This design was run with a modified .lib file in place of the original IHP SG13G2 PDK's. Gate delays, capacitances and power were changed (see the excerpt below), so these are not the results of the original IHP SG13G2. The PDK's .lef, .gds and wire RC files are unchanged.

## src/rtl/sensor_scan_ctrl.sv

```systemverilog
// Sequencer for a 4:1 sensor mux: select, settle, sample, debounce, publish status/change.
// Optional per-channel masking is compiled in with `define SENSOR_SCAN_CH_MASK_EN.
module sensor_scan_ctrl #(
  parameter int unsigned SETTLE_CYCLES  = 4,
  parameter int unsigned DEBOUNCE_COUNT = 3
) (
  input  logic       clk,
  input  logic       rst_n,
  input  logic       enable,
  input  logic       mux_out,
`ifdef SENSOR_SCAN_CH_MASK_EN
  input  logic [3:0] ch_mask,
`endif
  output logic [1:0] mux_sel,
  output logic [3:0] status,
  output logic [3:0] change,
  output logic       scan_done,
  output logic       busy
);

  localparam int unsigned SW = $clog2(SETTLE_CYCLES + 1);
  localparam int unsigned CW = $clog2(DEBOUNCE_COUNT + 1);
  localparam logic [SW-1:0] SETTLE_LAST = SW'(SETTLE_CYCLES - 1);
  localparam logic [CW-1:0] CNT_MAX     = CW'(DEBOUNCE_COUNT);

  typedef enum logic [1:0] {IDLE, SETTLE, SAMPLE, ADVANCE} state_t;

  state_t        state;
  logic [SW-1:0] settle_cnt;
  logic [CW-1:0] cnt [4];
  logic [CW-1:0] cnt_inc_c;
  logic          masked_c;

  // Count a differing sample on the channel currently selected; never exceeds CNT_MAX.
  assign cnt_inc_c = cnt[mux_sel] + CW'(1);

`ifdef SENSOR_SCAN_CH_MASK_EN
  assign masked_c = ch_mask[mux_sel];
`else
  assign masked_c = 1'b0;
`endif

  always_ff @(posedge clk or negedge rst_n) begin
    if (!rst_n) begin
      state      <= IDLE;
      settle_cnt <= '0;
      mux_sel    <= 2'd0;
      status     <= 4'd0;
      change     <= 4'd0;
      scan_done  <= 1'b0;
      busy       <= 1'b0;
      for (int i = 0; i < 4; i++) cnt[i] <= '0;
    end else begin
      change    <= 4'd0;
      scan_done <= 1'b0;
      case (state)
        IDLE: begin
          mux_sel <= 2'd0;
          if (enable) begin
            state      <= SETTLE;
            settle_cnt <= '0;
            busy       <= 1'b1;
          end
        end
        SETTLE: begin
          if (settle_cnt == SETTLE_LAST) state <= SAMPLE;
          else                           settle_cnt <= settle_cnt + SW'(1);
        end
        SAMPLE: begin
          state     <= ADVANCE;
          scan_done <= (mux_sel == 2'd3);
          // Masked channels are forced low; a pending change is reported once.
          if (masked_c) begin
            status[mux_sel] <= 1'b0;
            cnt[mux_sel]    <= '0;
            change[mux_sel] <= status[mux_sel];
          end else if (mux_out != status[mux_sel]) begin
            if (cnt_inc_c == CNT_MAX) begin
              status[mux_sel] <= mux_out;
              change[mux_sel] <= 1'b1;
              cnt[mux_sel]    <= '0;
            end else begin
              cnt[mux_sel] <= cnt_inc_c;
            end
          end else begin
            cnt[mux_sel] <= '0;
          end
        end
        ADVANCE: begin
          if (enable) begin
            mux_sel    <= mux_sel + 2'd1;
            settle_cnt <= '0;
            state      <= SETTLE;
          end else begin
            mux_sel <= 2'd0;
            busy    <= 1'b0;
            state   <= IDLE;
            for (int i = 0; i < 4; i++) cnt[i] <= '0;
          end
        end
        default: state <= IDLE;
      endcase
    end
  end

endmodule

```

## config.mk

```make
export PLATFORM = ihp-sg13g2
export DESIGN_NAME = sensor_scan_ctrl
export DESIGN_NICKNAME = d
export VERILOG_FILES = /design/src/rtl/sensor_scan_ctrl.sv
export SDC_FILE = /design/constraint.sdc
export NUM_CORES = 1
export LEC_CHECK = 0
export BUFFER_PORTS_ARGS = -buffer_cell sg13g2_buf_2
export CELL_PAD_IN_SITES_DETAIL_PLACEMENT = 0
export CELL_PAD_IN_SITES_GLOBAL_PLACEMENT = 2
export CORE_MARGIN = 20
export CORE_UTILIZATION = 39
export DETAILED_ROUTE_END_ITERATION = 6
export LIB_FILES = /design/modified/sg13g2_stdcell_typ_1p20V_25C.lib
export PLACE_DENSITY_LB_ADDON = 0.3
export SLEW_MARGIN = 10
export SYNTH_ARGS = -nofsm -noshare
export SYNTH_HDL_FRONTEND = slang
export SYNTH_SLANG_ARGS = --single-unit
```

## constraint.sdc

```tcl
create_clock -name clk -period 0.85 [get_ports clk]
set_clock_uncertainty 0.1 [all_clocks]
set_input_delay 0.085 -clock clk [delete_from_list [all_inputs] [get_ports clk]]
set_output_delay 0.085 -clock clk [all_outputs]
set_load 0.02 [all_outputs]
```

## ihp-sg13g2_excerpts/config.mk

```make
# From ihp-sg13g2/config.mk (excerpt)
# The design's config.mk overrides what is set with ?=.
export DONT_USE_CELLS += \
sg13g2_lgcp_1 \
sg13g2_sighold \
sg13g2_slgcp_1 \
sg13g2_dfrbp_2
export MIN_ROUTING_LAYER    ?= Metal2
export MAX_ROUTING_LAYER    ?= Metal5
```

## ihp-sg13g2_excerpts/tech.lef

```lef
# From ihp-sg13g2/lef/sg13g2_tech.lef (excerpt)
LAYER Metal1
  TYPE ROUTING ;
  DIRECTION HORIZONTAL ;
  PITCH 0.42 ;
  WIDTH 0.16 ;
END Metal1
LAYER Metal2
  TYPE ROUTING ;
  DIRECTION VERTICAL ;
  PITCH 0.48 ;
  WIDTH 0.20 ;
END Metal2
LAYER Metal3
  TYPE ROUTING ;
  DIRECTION HORIZONTAL ;
  PITCH 0.42 ;
  WIDTH 0.20 ;
END Metal3
LAYER Metal4
  TYPE ROUTING ;
  DIRECTION VERTICAL ;
  PITCH 0.48 ;
  WIDTH 0.20 ;
END Metal4
LAYER Metal5
  TYPE ROUTING ;
  DIRECTION HORIZONTAL ;
  PITCH 0.42 ;
  WIDTH 0.20 ;
END Metal5
# From ihp-sg13g2/lef/sg13g2_stdcell.lef (excerpt)
SITE CoreSite
  CLASS CORE ;
  SIZE 0.48 BY 3.78 ;
END CoreSite
```

## ihp-sg13g2_excerpts/setRC.tcl

```tcl
# From ihp-sg13g2/setRC.tcl (excerpt)
# Resistance in kohm and capacitance in pF, per um of wire. Final timing uses extracted values instead.
set_layer_rc -layer Metal2 -resistance 2.53519E-03 -capacitance 1.69121E-04
set_layer_rc -layer Metal3 -resistance 1.54329E-03 -capacitance 1.82832E-04
set_layer_rc -layer Metal4 -resistance 6.31424E-04 -capacitance 1.66454E-04
set_layer_rc -layer Metal5 -resistance 6.84051E-04 -capacitance 8.57431E-05
set_wire_rc -signal -resistance 2.07259E-03 -capacitance 1.73072E-04
set_wire_rc -clock -resistance 2.48603E-03 -capacitance 1.44812E-04
```

## ihp-sg13g2_excerpts/modified/cells.lib

```liberty
/* modified .lib: these are not the original PDK's values */
/* Excerpt of the modified library that the flow read. It holds, for a selection of cell families,
   the type with the most total area after synthesis (run 1). It also covers part of the worst setup
   path after synthesis (run 1). Delay tables are given for some arcs of that path, cut to the rows
   and columns near its slews and loads. Of an arc's conditions, only those that set its delay on
   the path are kept. The other tables are samples, cut to their first index points. Everything else
   is left out. */
/* /design/modified/sg13g2_stdcell_typ_1p20V_25C.lib (modified) */
library (sg13g2_stdcell_typ_1p20V_25C) {
  delay_model : table_lookup;
  capacitive_load_unit (1,pf);
  leakage_power_unit : "1pW";
  time_unit : "1ns";
  voltage_unit : "1V";
  nom_voltage : 1.2;
  power_lut_template (POWER_7x7ds1) {
    variable_1 : input_transition_time;
    variable_2 : total_output_net_capacitance;
  }
  lu_table_template (TIMING_DELAY_7x7ds1) {
    variable_1 : input_net_transition;
    variable_2 : total_output_net_capacitance;
  }
  power_lut_template (passive_POWER_7x1ds1) {
    variable_1 : input_transition_time;
  }
  cell (sg13g2_a21o_1) {
    area : 12.7008;
    cell_leakage_power : 156.713;
    pin (X) {
      direction : "output";
      function : "((A1*A2)+B1)";
      timing () {
        related_pin : "A1";
        timing_sense : positive_unate;
        timing_type : combinational;
        cell_rise (TIMING_DELAY_7x7ds1) {
          index_1 ("0.0186, 0.0966");
          index_2 ("0.001, 0.0234");
          values ( \
            "0.0549227, 0.102993", \
            "0.0793172, 0.127472" \
          );
        }
      }
    }
    pin (A1) {
      direction : "input";
      capacitance : 0.00195666;
      rise_capacitance : 0.00195119;
      fall_capacitance : 0.00196214;
    }
    pin (A2) {
      direction : "input";
      capacitance : 0.00202128;
      rise_capacitance : 0.002053;
      fall_capacitance : 0.00198956;
    }
    pin (B1) {
      direction : "input";
      capacitance : 0.00189477;
      rise_capacitance : 0.00194109;
      fall_capacitance : 0.00184846;
    }
  }
  cell (sg13g2_and3_1) {
    area : 12.7008;
    cell_leakage_power : 105.597;
    pin (X) {
      direction : "output";
      function : "(A*B*C)";
      timing () {
        related_pin : "A";
        timing_sense : positive_unate;
        timing_type : combinational;
        cell_rise (TIMING_DELAY_7x7ds1) {
          index_1 ("0.0186, 0.0966");
          index_2 ("0.001, 0.0234");
          values ( \
            "0.0521422, 0.0959946", \
            "0.070586, 0.114734" \
          );
        }
      }
    }
    pin (A) {
      direction : "input";
      capacitance : 0.00182572;
      rise_capacitance : 0.00182059;
      fall_capacitance : 0.00183084;
    }
    pin (B) {
      direction : "input";
      capacitance : 0.00181038;
      rise_capacitance : 0.0018407;
      fall_capacitance : 0.00178005;
    }
    pin (C) {
      direction : "input";
      capacitance : 0.00181619;
      rise_capacitance : 0.00185516;
      fall_capacitance : 0.00177721;
    }
  }
  cell (sg13g2_buf_1) {
    area : 7.2576;
    cell_leakage_power : 93.7694;
    pin (X) {
      direction : "output";
      function : "A";
    }
    pin (A) {
      direction : "input";
      capacitance : 0.00172018;
      rise_capacitance : 0.00174247;
      fall_capacitance : 0.00169788;
    }
  }
  cell (sg13g2_buf_2) {
    area : 9.072;
    pin (X) {
      direction : "output";
      function : "A";
      timing () {
        related_pin : "A";
        timing_sense : positive_unate;
        timing_type : combinational;
        cell_rise (TIMING_DELAY_7x7ds1) {
          index_1 ("0.0186, 0.0966");
          index_2 ("0.001, 0.0468");
          values ( \
            "0.0325196, 0.0731972", \
            "0.0542349, 0.0955393" \
          );
        }
      }
    }
    pin (A) {
      direction : "input";
      capacitance : 0.00199064;
      rise_capacitance : 0.00202388;
      fall_capacitance : 0.0019574;
    }
  }
  cell (sg13g2_dfrbpq_1) {
    area : 48.9888;
    cell_leakage_power : 561.568;
    pin (Q) {
      direction : "output";
      function : "IQ";
      timing () {
        related_pin : "CLK";
        timing_sense : non_unate;
        timing_type : rising_edge;
        cell_rise (TIMING_DELAY_7x7ds1) {
          index_1 ("0.0186, 0.0966, 0.174");
          index_2 ("0.0234, 0.039");
          values ( \
            "0.148443, 0.177464", \
            "0.174, 0.2031", \
            "0.191118, 0.22021" \
          );
        }
      }
    }
    pin (CLK) {
      direction : "input";
      capacitance : 0.00191108;
      rise_capacitance : 0.00204885;
      fall_capacitance : 0.00175034;
      internal_power () {
        rise_power (passive_POWER_7x1ds1) {
          index_1 ("0.0186, 0.0966");
          values ( \
            "0.0162388, 0.0156709" \
          );
        }
      }
    }
    pin (D) {
      direction : "input";
      capacitance : 0.000979538;
      rise_capacitance : 0.000972576;
      fall_capacitance : 0.000986507;
    }
    pin (RESET_B) {
      direction : "input";
      capacitance : 0.0035098;
      rise_capacitance : 0.00351665;
      fall_capacitance : 0.00350408;
    }
    ff (IQ,IQN) {
      clear : "RESET_B'";
      clocked_on : "CLK";
      next_state : "D";
    }
  }
  cell (sg13g2_inv_1) {
    area : 5.4432;
    cell_leakage_power : 44.1022;
    pin (Y) {
      direction : "output";
      function : "!(A)";
      timing () {
        related_pin : "A";
        timing_sense : negative_unate;
        timing_type : combinational;
        cell_rise (TIMING_DELAY_7x7ds1) {
          index_1 ("0.0186, 0.0966");
          index_2 ("0.001, 0.0234");
          values ( \
            "0.013984, 0.0577299", \
            "0.0270867, 0.0866177" \
          );
        }
      }
    }
    pin (A) {
      direction : "input";
      capacitance : 0.00243733;
      rise_capacitance : 0.00248132;
      fall_capacitance : 0.00239335;
    }
  }
  cell (sg13g2_mux2_1) {
    area : 18.144;
    cell_leakage_power : 369.509;
    pin (X) {
      direction : "output";
      function : "(!S*A0)+(S*A1)";
      timing () {
        related_pin : "S";
        timing_sense : negative_unate;
        timing_type : combinational;
        when : "(A0 * !A1)";
        cell_fall (TIMING_DELAY_7x7ds1) {
          index_1 ("0.0186, 0.0966");
          index_2 ("0.001, 0.0234");
          values ( \
            "0.113658, 0.167841", \
            "0.141033, 0.195158" \
          );
        }
      }
      internal_power () {
        related_pin : "S";
        rise_power (POWER_7x7ds1) {
          index_1 ("0.0186, 0.0966");
          index_2 ("0.001, 0.0234, 0.039");
          values ( \
            "0.0129798, 0.013524, 0.0135634", \
            "0.0128492, 0.0133658, 0.0134493" \
          );
        }
      }
    }
    pin (A0) {
      direction : "input";
      capacitance : 0.00275274;
      rise_capacitance : 0.00279478;
      fall_capacitance : 0.0027107;
    }
    pin (A1) {
      direction : "input";
      capacitance : 0.00285576;
      rise_capacitance : 0.00289763;
      fall_capacitance : 0.0028139;
    }
    pin (S) {
      direction : "input";
      capacitance : 0.00499981;
      rise_capacitance : 0.00504562;
      fall_capacitance : 0.00495399;
    }
  }
  cell (sg13g2_nand2_1) {
    area : 7.2576;
    cell_leakage_power : 69.0588;
    pin (Y) {
      direction : "output";
      function : "!(A*B)";
      timing () {
        related_pin : "A";
        timing_sense : negative_unate;
        timing_type : combinational;
        cell_rise (TIMING_DELAY_7x7ds1) {
          index_1 ("0.0186, 0.0966");
          index_2 ("0.001, 0.0234, 0.039");
          values ( \
            "0.0186288, 0.0712254, 0.106679", \
            "0.0358386, 0.106201, 0.142919" \
          );
        }
      }
    }
    pin (A) {
      direction : "input";
      capacitance : 0.00277049;
      rise_capacitance : 0.00281053;
      fall_capacitance : 0.00273045;
    }
    pin (B) {
      direction : "input";
      capacitance : 0.002859;
      rise_capacitance : 0.00297219;
      fall_capacitance : 0.00274579;
    }
  }
  cell (sg13g2_nor2_1) {
    area : 7.2576;
    cell_leakage_power : 77.1189;
    pin (Y) {
      direction : "output";
      function : "!(A+B)";
      timing () {
        related_pin : "A";
        timing_sense : negative_unate;
        timing_type : combinational;
        cell_rise (TIMING_DELAY_7x7ds1) {
          index_1 ("0.0186, 0.0966");
          index_2 ("0.001, 0.0234");
          values ( \
            "0.0352362, 0.14525", \
            "0.0551129, 0.171394" \
          );
        }
      }
    }
    pin (A) {
      direction : "input";
      capacitance : 0.00249336;
      rise_capacitance : 0.00246999;
      fall_capacitance : 0.00251673;
    }
    pin (B) {
      direction : "input";
      capacitance : 0.00239363;
      rise_capacitance : 0.00245407;
      fall_capacitance : 0.00233318;
    }
  }
  cell (sg13g2_o21ai_1) {
    area : 9.072;
    cell_leakage_power : 148.169;
    pin (Y) {
      direction : "output";
      function : "!((A1+A2)*B1)";
      timing () {
        related_pin : "A1";
        timing_sense : negative_unate;
        timing_type : combinational;
        cell_rise (TIMING_DELAY_7x7ds1) {
          index_1 ("0.0186, 0.0966");
          index_2 ("0.001, 0.0234");
          values ( \
            "0.0421101, 0.140885", \
            "0.0600694, 0.1613" \
          );
        }
      }
      internal_power () {
        related_pin : "B1";
        rise_power (POWER_7x7ds1) {
          index_1 ("0.0186, 0.0966, 0.174");
          index_2 ("0.001, 0.0234");
          values ( \
            "0.00279635, 0.00364434", \
            "0.00254311, 0.00325461", \
            "0.00278794, 0.00301576" \
          );
        }
      }
    }
    pin (A1) {
      direction : "input";
      capacitance : 0.00222522;
      rise_capacitance : 0.00228636;
      fall_capacitance : 0.00216409;
    }
    pin (A2) {
      direction : "input";
      capacitance : 0.0022048;
      rise_capacitance : 0.00232818;
      fall_capacitance : 0.00208142;
    }
    pin (B1) {
      direction : "input";
      capacitance : 0.00211836;
      rise_capacitance : 0.00217775;
      fall_capacitance : 0.00205896;
    }
  }
  cell (sg13g2_or2_1) {
    area : 9.072;
    cell_leakage_power : 86.1713;
    pin (X) {
      direction : "output";
      function : "(A+B)";
    }
    pin (A) {
      direction : "input";
      capacitance : 0.0021725;
      rise_capacitance : 0.00216418;
      fall_capacitance : 0.00218081;
    }
    pin (B) {
      direction : "input";
      capacitance : 0.00202147;
      rise_capacitance : 0.00206708;
      fall_capacitance : 0.00197584;
    }
  }
  cell (sg13g2_or4_1) {
    area : 14.5152;
    pin (X) {
      direction : "output";
      function : "(A+B+C+D)";
      timing () {
        related_pin : "C";
        timing_sense : positive_unate;
        timing_type : combinational;
        cell_fall (TIMING_DELAY_7x7ds1) {
          index_1 ("0.0186, 0.0966");
          index_2 ("0.001, 0.0234");
          values ( \
            "0.096418, 0.146669", \
            "0.111282, 0.161903" \
          );
        }
      }
    }
    pin (A) {
      direction : "input";
      capacitance : 0.00227731;
      rise_capacitance : 0.0022889;
      fall_capacitance : 0.00226572;
    }
    pin (B) {
      direction : "input";
      capacitance : 0.00219749;
      rise_capacitance : 0.00222838;
      fall_capacitance : 0.00216661;
    }
    pin (C) {
      direction : "input";
      capacitance : 0.00216866;
      rise_capacitance : 0.00221353;
      fall_capacitance : 0.00212381;
    }
    pin (D) {
      direction : "input";
      capacitance : 0.00209642;
      rise_capacitance : 0.00218818;
      fall_capacitance : 0.00200465;
    }
  }
  cell (sg13g2_xnor2_1) {
    area : 14.5152;
    cell_leakage_power : 220.087;
    pin (Y) {
      direction : "output";
      function : "!(A^B)";
      timing () {
        related_pin : "B";
        timing_sense : positive_unate;
        timing_type : combinational;
        when : "A";
        cell_fall (TIMING_DELAY_7x7ds1) {
          index_1 ("0.0186, 0.0966");
          index_2 ("0.001, 0.0234");
          values ( \
            "0.0575519, 0.130552", \
            "0.0831664, 0.158097" \
          );
        }
      }
    }
    pin (A) {
      direction : "input";
      capacitance : 0.00444121;
      rise_capacitance : 0.00446743;
      fall_capacitance : 0.00441499;
    }
    pin (B) {
      direction : "input";
      capacitance : 0.00401976;
      rise_capacitance : 0.00403659;
      fall_capacitance : 0.00400294;
    }
  }
}
```

The following results are with the modified .lib, not the original.
---- Cells and area after synthesis (run 1), for the excerpt's cell types ----
cells by type
  cell              number  area (um^2)
  dfrbpq_1          25      1224.7
  mux2_1            8       145.2
  o21ai_1           15      136.1
  nor2_1            10      72.6
  a21o_1            5       63.5
  nand2_1           8       58.1
  xnor2_1           4       58.1
  inv_1             7       38.1
  and3_1            2       25.4
  buf_1             3       21.8
  buf_2             2       18.1
  or2_1             2       18.1
  or4_1             1       14.5
  other types (12)  39      408.2
  total             131     2302.4

---- Cell delays on the worst setup path before layout (run 1) ----
No wires, ideal clock.
start of the path
  kind .................................... register to register
  clock arrival at the launching flip-flop .. 0.0000 ns
arcs
  cell      arc     edge in and out  input transition (ns)  output load (pF)  arc delay (ns)  arrival at the output (ns)
  dfrbpq_1  CLK->Q  rise->rise       0.0000                 0.0271            0.1492          0.1492
  buf_2     A->X    rise->rise       0.0789                 0.0349            0.0798          0.2290
  mux2_1    S->X    rise->fall       0.0475                 0.0040            0.1311          0.3600
  xnor2_1   B->Y    fall->fall       0.0320                 0.0021            0.0656          0.4256
  or4_1     C->X    fall->fall       0.0319                 0.0086            0.1160          0.5416
  o21ai_1   A1->Y   fall->rise       0.0347                 0.0010            0.0457          0.5873
end of the path
  arrival ................................. 0.5873 ns
  required time ........................... 0.6700 ns
  slack ................................... 0.0827 ns

The following results are with the modified .lib, not the original.
==> impl_metrics.sql, run 1 <==
INSERT INTO impl_metrics (metric_group, metric, value, unit) VALUES
('clock_tree', 'reg_clk_slew_reported_paths', '0.03', 'ns'),
('power', 'internal_power', '3896', 'uW'),
('worst_setup_path', 'cp_max_fo', '6', ''),
('die', 'num_tap_cells', '0', ''),
('run', 'timing.max_cap.violations', '0', ''),
('final_layout', 'layout_commonest_cell', 'sg13g2_dfrbpq_1', ''),
('power', 'pwr_density_cell', '1803', 'mW/mm^2'),
('logic_synthesis', 'yosysTopAreaCell', 'sg13g2_dfrbpq_1', ''),
('power', 'p_switching', '808.1', 'uW'),
('detailed_routing', 'via_per_inst', '6.128', ''),
('logic_synthesis', 'synth_flop_cell', 'sg13g2_dfrbpq_1', ''),
('power', 'irDropWorstVdd', '0.009286', 'V'),
('global_routing', 'global_route.overflow_total', '0', ''),
('die', 'floorplan.die_area', '0.01365', 'sq mm'),
('die', 'die-width', '116.8', 'um'),
('final_layout', 'num_antenna_cells', '0', ''),
('logic_synthesis', 'synth_cell_types', '25', ''),
('final_layout', 'num-fill-cells', '329', ''),
('sta', 'timing.final.max_slew_violations', '0', ''),
('logic_synthesis', 'synth_area_leaders', 'sg13g2_dfrbpq_1, sg13g2_mux2_1, sg13g2_o21ai_1', ''),
('sta', 'setup_repair_after_global_routing_missed_its_margin', 'no', ''),
('clock_tree', 'cts_setup_buffers', '0', ''),
('clock_tree', 'clk_path_buf_depth', '2', ''),
('global_routing', 'global_route.peak_usage_layer', 'Metal2', ''),
('logic_synthesis', 'mappedNetlistNets', '135', ''),
('die', 'overall_die_height', '116.8', 'um'),
('power', 'switching_share', '17.18', '%'),
('global_routing', 'globalRouteTotalUtil', '4.211', '%'),
('logic_synthesis', 'synth_top_cell_area_share', '53.19', '%'),
('final_layout', 'most-common-layout-cells', 'sg13g2_dfrbpq_1, sg13g2_buf_2, sg13g2_o21ai_1, sg13g2_buf_1, sg13g2_nor2_1', ''),
('min_path', 'min-delay-path-class', 'primary input to async pin', ''),
('place', 'gpl.final_weighted_congestion', '0.4662', ''),
('run_status', 'run_status', 'finished, final reports clean', ''),
('clock_tree', 'cts-root-buf', 'sg13g2_buf_4', ''),
('clock_tree', 'cts_tree', 'done', ''),
('die', 'initial_utilization', '42.01', '%'),
('logic_synthesis', 'synth_seq_area_share', '53.19', '%'),
('power', 'totalPowerFinal', '4704', 'uW'),
('sta', 'fin_worst_hold_slack', '0.01081', 'ns'),
('power', 'power_frac_seq', '66.3', '%'),
('detailed_routing', 'detail_route.first_pass.iterations', '4', ''),
('sta', 'finalCriticalPeriod', '0.7897', 'ns'),
('sta', 'layout_worst_path_cycle_share', '92.91', '%'),
('global_routing', 'use_metal4', '0', '%'),
('clock_tree', 'tritoncts_num_sinks', '25', ''),
('detailed_routing', 'vias', '1005', ''),
('final_layout', 'design.final.nets', '167', ''),
('die', 'core.rowCount', '19', ''),
('worst_setup_path', 'rr_worst_depth', '5', ''),
('worst_setup_path', 'worst-setup-path-type', 'flip-flop to flip-flop', ''),
('clock_tree', 'cts-resized-gates', '0', ''),
('final_layout', 'fraction_of_final_layout_cells_with_drive_strength_greater_than_1', '15.85', '%'),
('clock_tree', 'numCtsBuffers', '5', ''),
('global_routing', 'largest_net_degree_at_the_start_of_global_routing', '9', ''),
('sta', 'setup_viol_count_final', '0', ''),
('global_routing', 'number_of_global_route_vias_before_repair', '1036', ''),
('clock_tree', 'cts_hold_repair.buffers', '0', ''),
('global_routing', 'number_of_antenna_violations_at_the_first_check_in_global_routing', '0', ''),
('power', 'clock_power_share', '12.0', '%'),
('logic_synthesis', 'yosysWarnings', '1', ''),
('power', 'share_comb_of_total_power', '21.8', '%'),
('sta', 'number_of_max_fanout_violations_in_the_final_report', '0', ''),
('detailed_routing', 'routed_wirelength', '3.973', 'mm'),
('sta', 'setup_tns', '0', 'ns'),
('worst_setup_path', 'critPathRequiredTime', '0.77', 'ns'),
('place', 'dp_hpwl', '3.022', 'mm'),
('clock_tree', 'clock_latency_on_the_worst_skew_pair', '0.10', 'ns'),
('worst_setup_path', 'crit_path_end_kind', 'flip-flop', ''),
('clock_tree', 'h-tree-depth', '2', ''),
('sta', 'final-hold-violation-count', '0', ''),
('detailed_routing', 'post-route-drc-count', '0', '');
cells in the mapped netlist (all sizes together) (4+ instances only):
library cell   n
inv            8
mux2           8
nor4           4
buf            5
nor2b          8
nor3           6
o21ai         15
nand2b         4
dfrbpq        25
a21o           5
xnor2          4
a21oi          6
nor2          10
nand2          8
nand3          4
metrics by stage:
stage	area [sq um]	cells	worst slack (ns)	utilization (%)
after global routing	2609	164	0.02145	47.60
after detailed placement	2509	156	0.08493	45.78
final	2609	164	0.06029	47.60
after floorplan	2302	131	0.08268	-
after global placement	2509	156	0.09566	45.78
after CTS	2609	164	0.05824	47.60
state kept, by name, indices dropped and copies added (netlist names):
register / count
cnt: 8
change: 4
status: 4
settle_cnt: 3
mux_sel: 2
state: 2
busy: 1
scan_done: 1
per-layer routing:
layer / up-vias / part of all wire, % / wire, um
Metal1: 538 / - / -
Metal2: 451 / 56 / 2217
Metal3: 16 / 42 / 1678
Metal4: 0 / 1.9 / 77
Metal5: - / 0 / 0
area by class of cell:
class	count	area (sq um)	area share [%]
repair buffers	30	246.8	9.458
inverters	8	45.36	1.739
multi-input cells	93	992.5	38.04
clock buffers	8	99.79	3.825
flip-flops and latches	25	1225	46.94
critical path, cell delays in order, from the launching register on:
cell	delay (ns)
sg13g2_dfrbpq_1	0.11
sg13g2_buf_1	0.08
sg13g2_mux2_1	0.15
sg13g2_xnor2_1	0.07
sg13g2_or4_1	0.13
sg13g2_o21ai_1	0.06
final timing paths:
check / slack [ns] / from / endpoint
max in group asynchronous: 0.50 / rst_n / busy$_DFFE_PN0P_
worst min register to register: 0.08 / cnt[3]$_DFFE_PN0P_ / cnt[3]$_DFFE_PN0P_
min in group clk: 0.03 / mux_out / change[3]$_DFF_PN0_
worst max-delay path: 0.06 / mux_sel[1]$_DFFE_PN0P_ / cnt[2]$_DFFE_PN0P_
worst max register to register: 0.06 / mux_sel[1]$_DFFE_PN0P_ / cnt[2]$_DFFE_PN0P_
worst min-delay path: 0.01 / rst_n / mux_sel[1]$_DFFE_PN0P_
power by group through the flow:
| stage | Clock (uW) | Sequential, uW | Combinational (uW) |
|---|---|---|---|
| 2_1_floorplan | 0 | 3120 | 731 |
| 3_3_place_gp | 0 | 3130 | 1020 |
| 3_5_place_dp | 0 | 3140 | 1030 |
| 4_1_cts | 584 | 3120 | 1040 |
| 5_1_grt | 628 | 3160 | 1130 |
| 6_report | 563 | 3120 | 1020 |
kinds of logic (layout without fill, tap and decap cells):
group | after synthesis | in the layout | synth area share (%)
AOI/OAI and AO/OA | 27 | 27 | 11.50
xor gates and xnor gates | 6 | 6 | 3.783
buffers and inverters | 13 | 46 | 3.704
DFF | 25 | 25 | 53.19
muxes | 9 | 9 | 7.959
and+or+nand+nor | 51 | 51 | 19.86
Power figures use the tool's default switching activity.
==> run 2, diff against run 1 <==
CELL_PAD_IN_SITES_DETAIL_PLACEMENT = 1   (was 0)
The following results are with the modified .lib, not the original.
==> impl_metrics.sql, run 2 (synthesis gave the netlist of run 1 again) <==
INSERT INTO impl_metrics (metric_group, metric, value, unit) VALUES
('run_status', 'run_status', 'finished, final reports clean', ''),
('sta', 'setup_tns', '0', 'ns'),
('clock_tree', 'cts_hold_repair.buffers', '0', ''),
('final_layout', 'design.final.nets', '167', ''),
('worst_setup_path', 'worst-setup-path-type', 'flip-flop to flip-flop', ''),
('worst_setup_path', 'worstReg2RegStart', 'mux_sel[1]$_DFFE_PN0P_', ''),
('worst_setup_path', 'critPathLaunch', 'mux_sel[1]$_DFFE_PN0P_', ''),
('final_layout', 'layout-area-overhead-vs-synth', '13.32', '%'),
('sta', 'setup_viol_count_final', '0', ''),
('detailed_routing', 'vias', '1017', ''),
('die', 'ios', '16', ''),
('sta', 'setup_repair_after_global_routing_missed_its_margin', 'no', ''),
('detailed_routing', 'detail_route.first_pass.iterations', '4', ''),
('final_layout', 'most-common-layout-cells', 'sg13g2_dfrbpq_1, sg13g2_buf_2, sg13g2_o21ai_1, sg13g2_buf_1, sg13g2_nor2_1', ''),
('place', 'dp_hpwl', '3.383', 'mm'),
('clock_tree', 'h-tree-depth', '2', ''),
('power', 'pwr_density_cell', '1817', 'mW/mm^2'),
('sta', 'number_of_max_fanout_violations_in_the_final_report', '0', ''),
('place', 'placed_area', '0.002509', 'sq mm'),
('clock_tree', 'reg_clk_slew_reported_paths', '0.03', 'ns'),
('sta', 'final-hold-violation-count', '0', ''),
('clock_tree', 'clk_path_buf_depth', '2', ''),
('sta', 'layout_setup_ws', '0.05415', 'ns'),
('die', 'overall_die_height', '116.8', 'um'),
('detailed_routing', 'routed_wirelength', '4.328', 'mm'),
('final_layout', 'fraction_of_final_layout_cells_with_drive_strength_greater_than_1', '15.85', '%'),
('worst_setup_path', 'worst_ep_arrival_time', '0.72', 'ns'),
('final_layout', 'layout.area.seq', '0.001225', 'sq mm'),
('global_routing', 'number_of_antenna_violations_at_the_first_check_in_global_routing', '0', ''),
('global_routing', 'number_of_global_route_vias_before_repair', '1103', ''),
('detailed_routing', 'via_per_inst', '6.201', ''),
('power', 'p_leak', '0.1762', 'uW'),
('place', 'placedCellCount', '156', ''),
('sta', 'layout_worst_path_cycle_share', '93.63', '%'),
('die', 'core.rowCount', '19', ''),
('sta', 'finalCriticalPeriod', '0.7959', 'ns'),
('sta', 'timing.slew.headroom', '95.23', '%'),
('clock_tree', 'cts-resized-gates', '0', ''),
('sta', 'fmax', '1257', 'MHz'),
('final_layout', 'final-instance-count-excl-fill', '164', ''),
('die', 'num_tap_cells', '0', ''),
('place', 'gpl.final_weighted_congestion', '0.4662', ''),
('final_layout', 'num-fill-cells', '371', ''),
('global_routing', 'global_route_wire_length_before_repair', '7.034', 'mm'),
('clock_tree', 'cts-root-buf', 'sg13g2_buf_4', ''),
('final_layout', 'max_flop_register', 'cnt', ''),
('final_layout', 'largest_reg_flops', '8', ''),
('detailed_routing', 'post_drt_wl_per_cell', '26.39', 'um'),
('place', 'dp_slack', '0.05803', 'ns'),
('final_layout', 'finalInstanceArea', '0.002609', 'sq mm'),
('worst_setup_path', 'cp_max_fo', '6', ''),
('sta', 'timing.final.max_slew_violations', '0', ''),
('detailed_routing', 'post-route-drc-count', '0', ''),
('detailed_routing', 'route.antenna.remaining_nets', '0', ''),
('clock_tree', 'tritoncts_num_sinks', '25', ''),
('clock_tree', 'cts_tree', 'done', ''),
('place', 'port_buffers', '15', ''),
('power', 'irDropWorstVdd', '0.009256', 'V'),
('final_layout', 'reg_top3', 'cnt x8, change x4, status x4', ''),
('final_layout', 'multiInputGateArea', '992.5', 'sq um'),
('die', 'die-width', '116.8', 'um'),
('worst_setup_path', 'critPathRequiredTime', '0.77', 'ns'),
('clock_tree', 'numCtsBuffers', '5', ''),
('clock_tree', 'clock_latency_on_the_worst_skew_pair', '0.11', 'ns'),
('detailed_routing', 'first_iter_violations', '32', ''),
('power', 'totalPowerFinal', '4741', 'uW'),
('die', 'initial_utilization', '42.01', '%'),
('global_routing', 'global_route.overflow_total', '0', ''),
('clock_tree', 'cts_setup_buffers', '0', ''),
('sta', 'timing_worst_slew_pin_value', '0.1196', 'ns'),
('min_path', 'min-delay-path-class', 'primary input to async pin', ''),
('worst_setup_path', 'startpoint_type', 'flip-flop', ''),
('final_layout', 'layout_commonest_cell', 'sg13g2_dfrbpq_1', ''),
('run', 'timing.max_cap.violations', '0', ''),
('die', 'floorplan.die_area', '0.01365', 'sq mm'),
('worst_setup_path', 'crit_path_end_kind', 'flip-flop', ''),
('die', 'core', '0.005481', 'sq mm'),
('final_layout', 'num_antenna_cells', '0', ''),
('global_routing', 'largest_net_degree_at_the_start_of_global_routing', '9', ''),
('global_routing', 'globalRouteTotalUtil', '4.641', '%');
## run 2: cell counts in the layout (fill, tap and decap cells not counted)
Identical to the previous run, type by type.
## run 2: worst paths after layout
check                                         end  slack [ns]  cells after the start
max                            cnt[3]$_DFFE_PN0P_        0.05                      5
min                        mux_sel[1]$_DFFE_PN0P_        0.01                      1
max reg2reg                    cnt[3]$_DFFE_PN0P_        0.05                      5
min reg2reg                    cnt[7]$_DFFE_PN0P_        0.09                      2
max in group asynchronous        busy$_DFFE_PN0P_        0.50                      2
min in group clk              change[3]$_DFF_PN0_        0.03                      3
## run 2: report_power, final
part / total (uW) / switching (uW) / internal (uW)
Combinational: 1050 / 467 / 583
Sequential: 3120 / 158 / 2960
Clock: 576 / 220 / 356
Total: 4740 / 845 / 3900
## run 2: critical path, stage by stage, from the launching register on
cell	delay [ns]
sg13g2_dfrbpq_1	0.11
sg13g2_buf_1	0.08
sg13g2_mux2_1	0.15
sg13g2_xnor2_1	0.07
sg13g2_or4_1	0.14
sg13g2_o21ai_1	0.06
## run 2: area by class of cell
type / instances / share of cell area (%)
inverter: 8 / 1.739
timing repair buffer: 30 / 9.458
multi-input combinational: 93 / 38.04
clock buffer: 8 / 3.825
sequential: 25 / 46.94
## run 2: through the flow
| step | util, % | hold WS, ns |
|---|---|---|
| 6_report | 47.60 | 0.01127 |
| 5_1_grt | 47.60 | 0.004353 |
| 3_5_place_dp | 45.78 | 0.08495 |
| 3_3_place_gp | 45.78 | 0.08007 |
| 4_1_cts | 47.60 | 0.01202 |
| 2_1_floorplan | - | 0.05000 |
## run 2: per-layer routing
metal   track usage, %  vias to the layer above  wire length, um
Metal1               -                      542                -
Metal3           6.882                        6             1807
Metal5               0                        -                0
Metal2           12.39                      469             2493
Metal4               0                        0               27
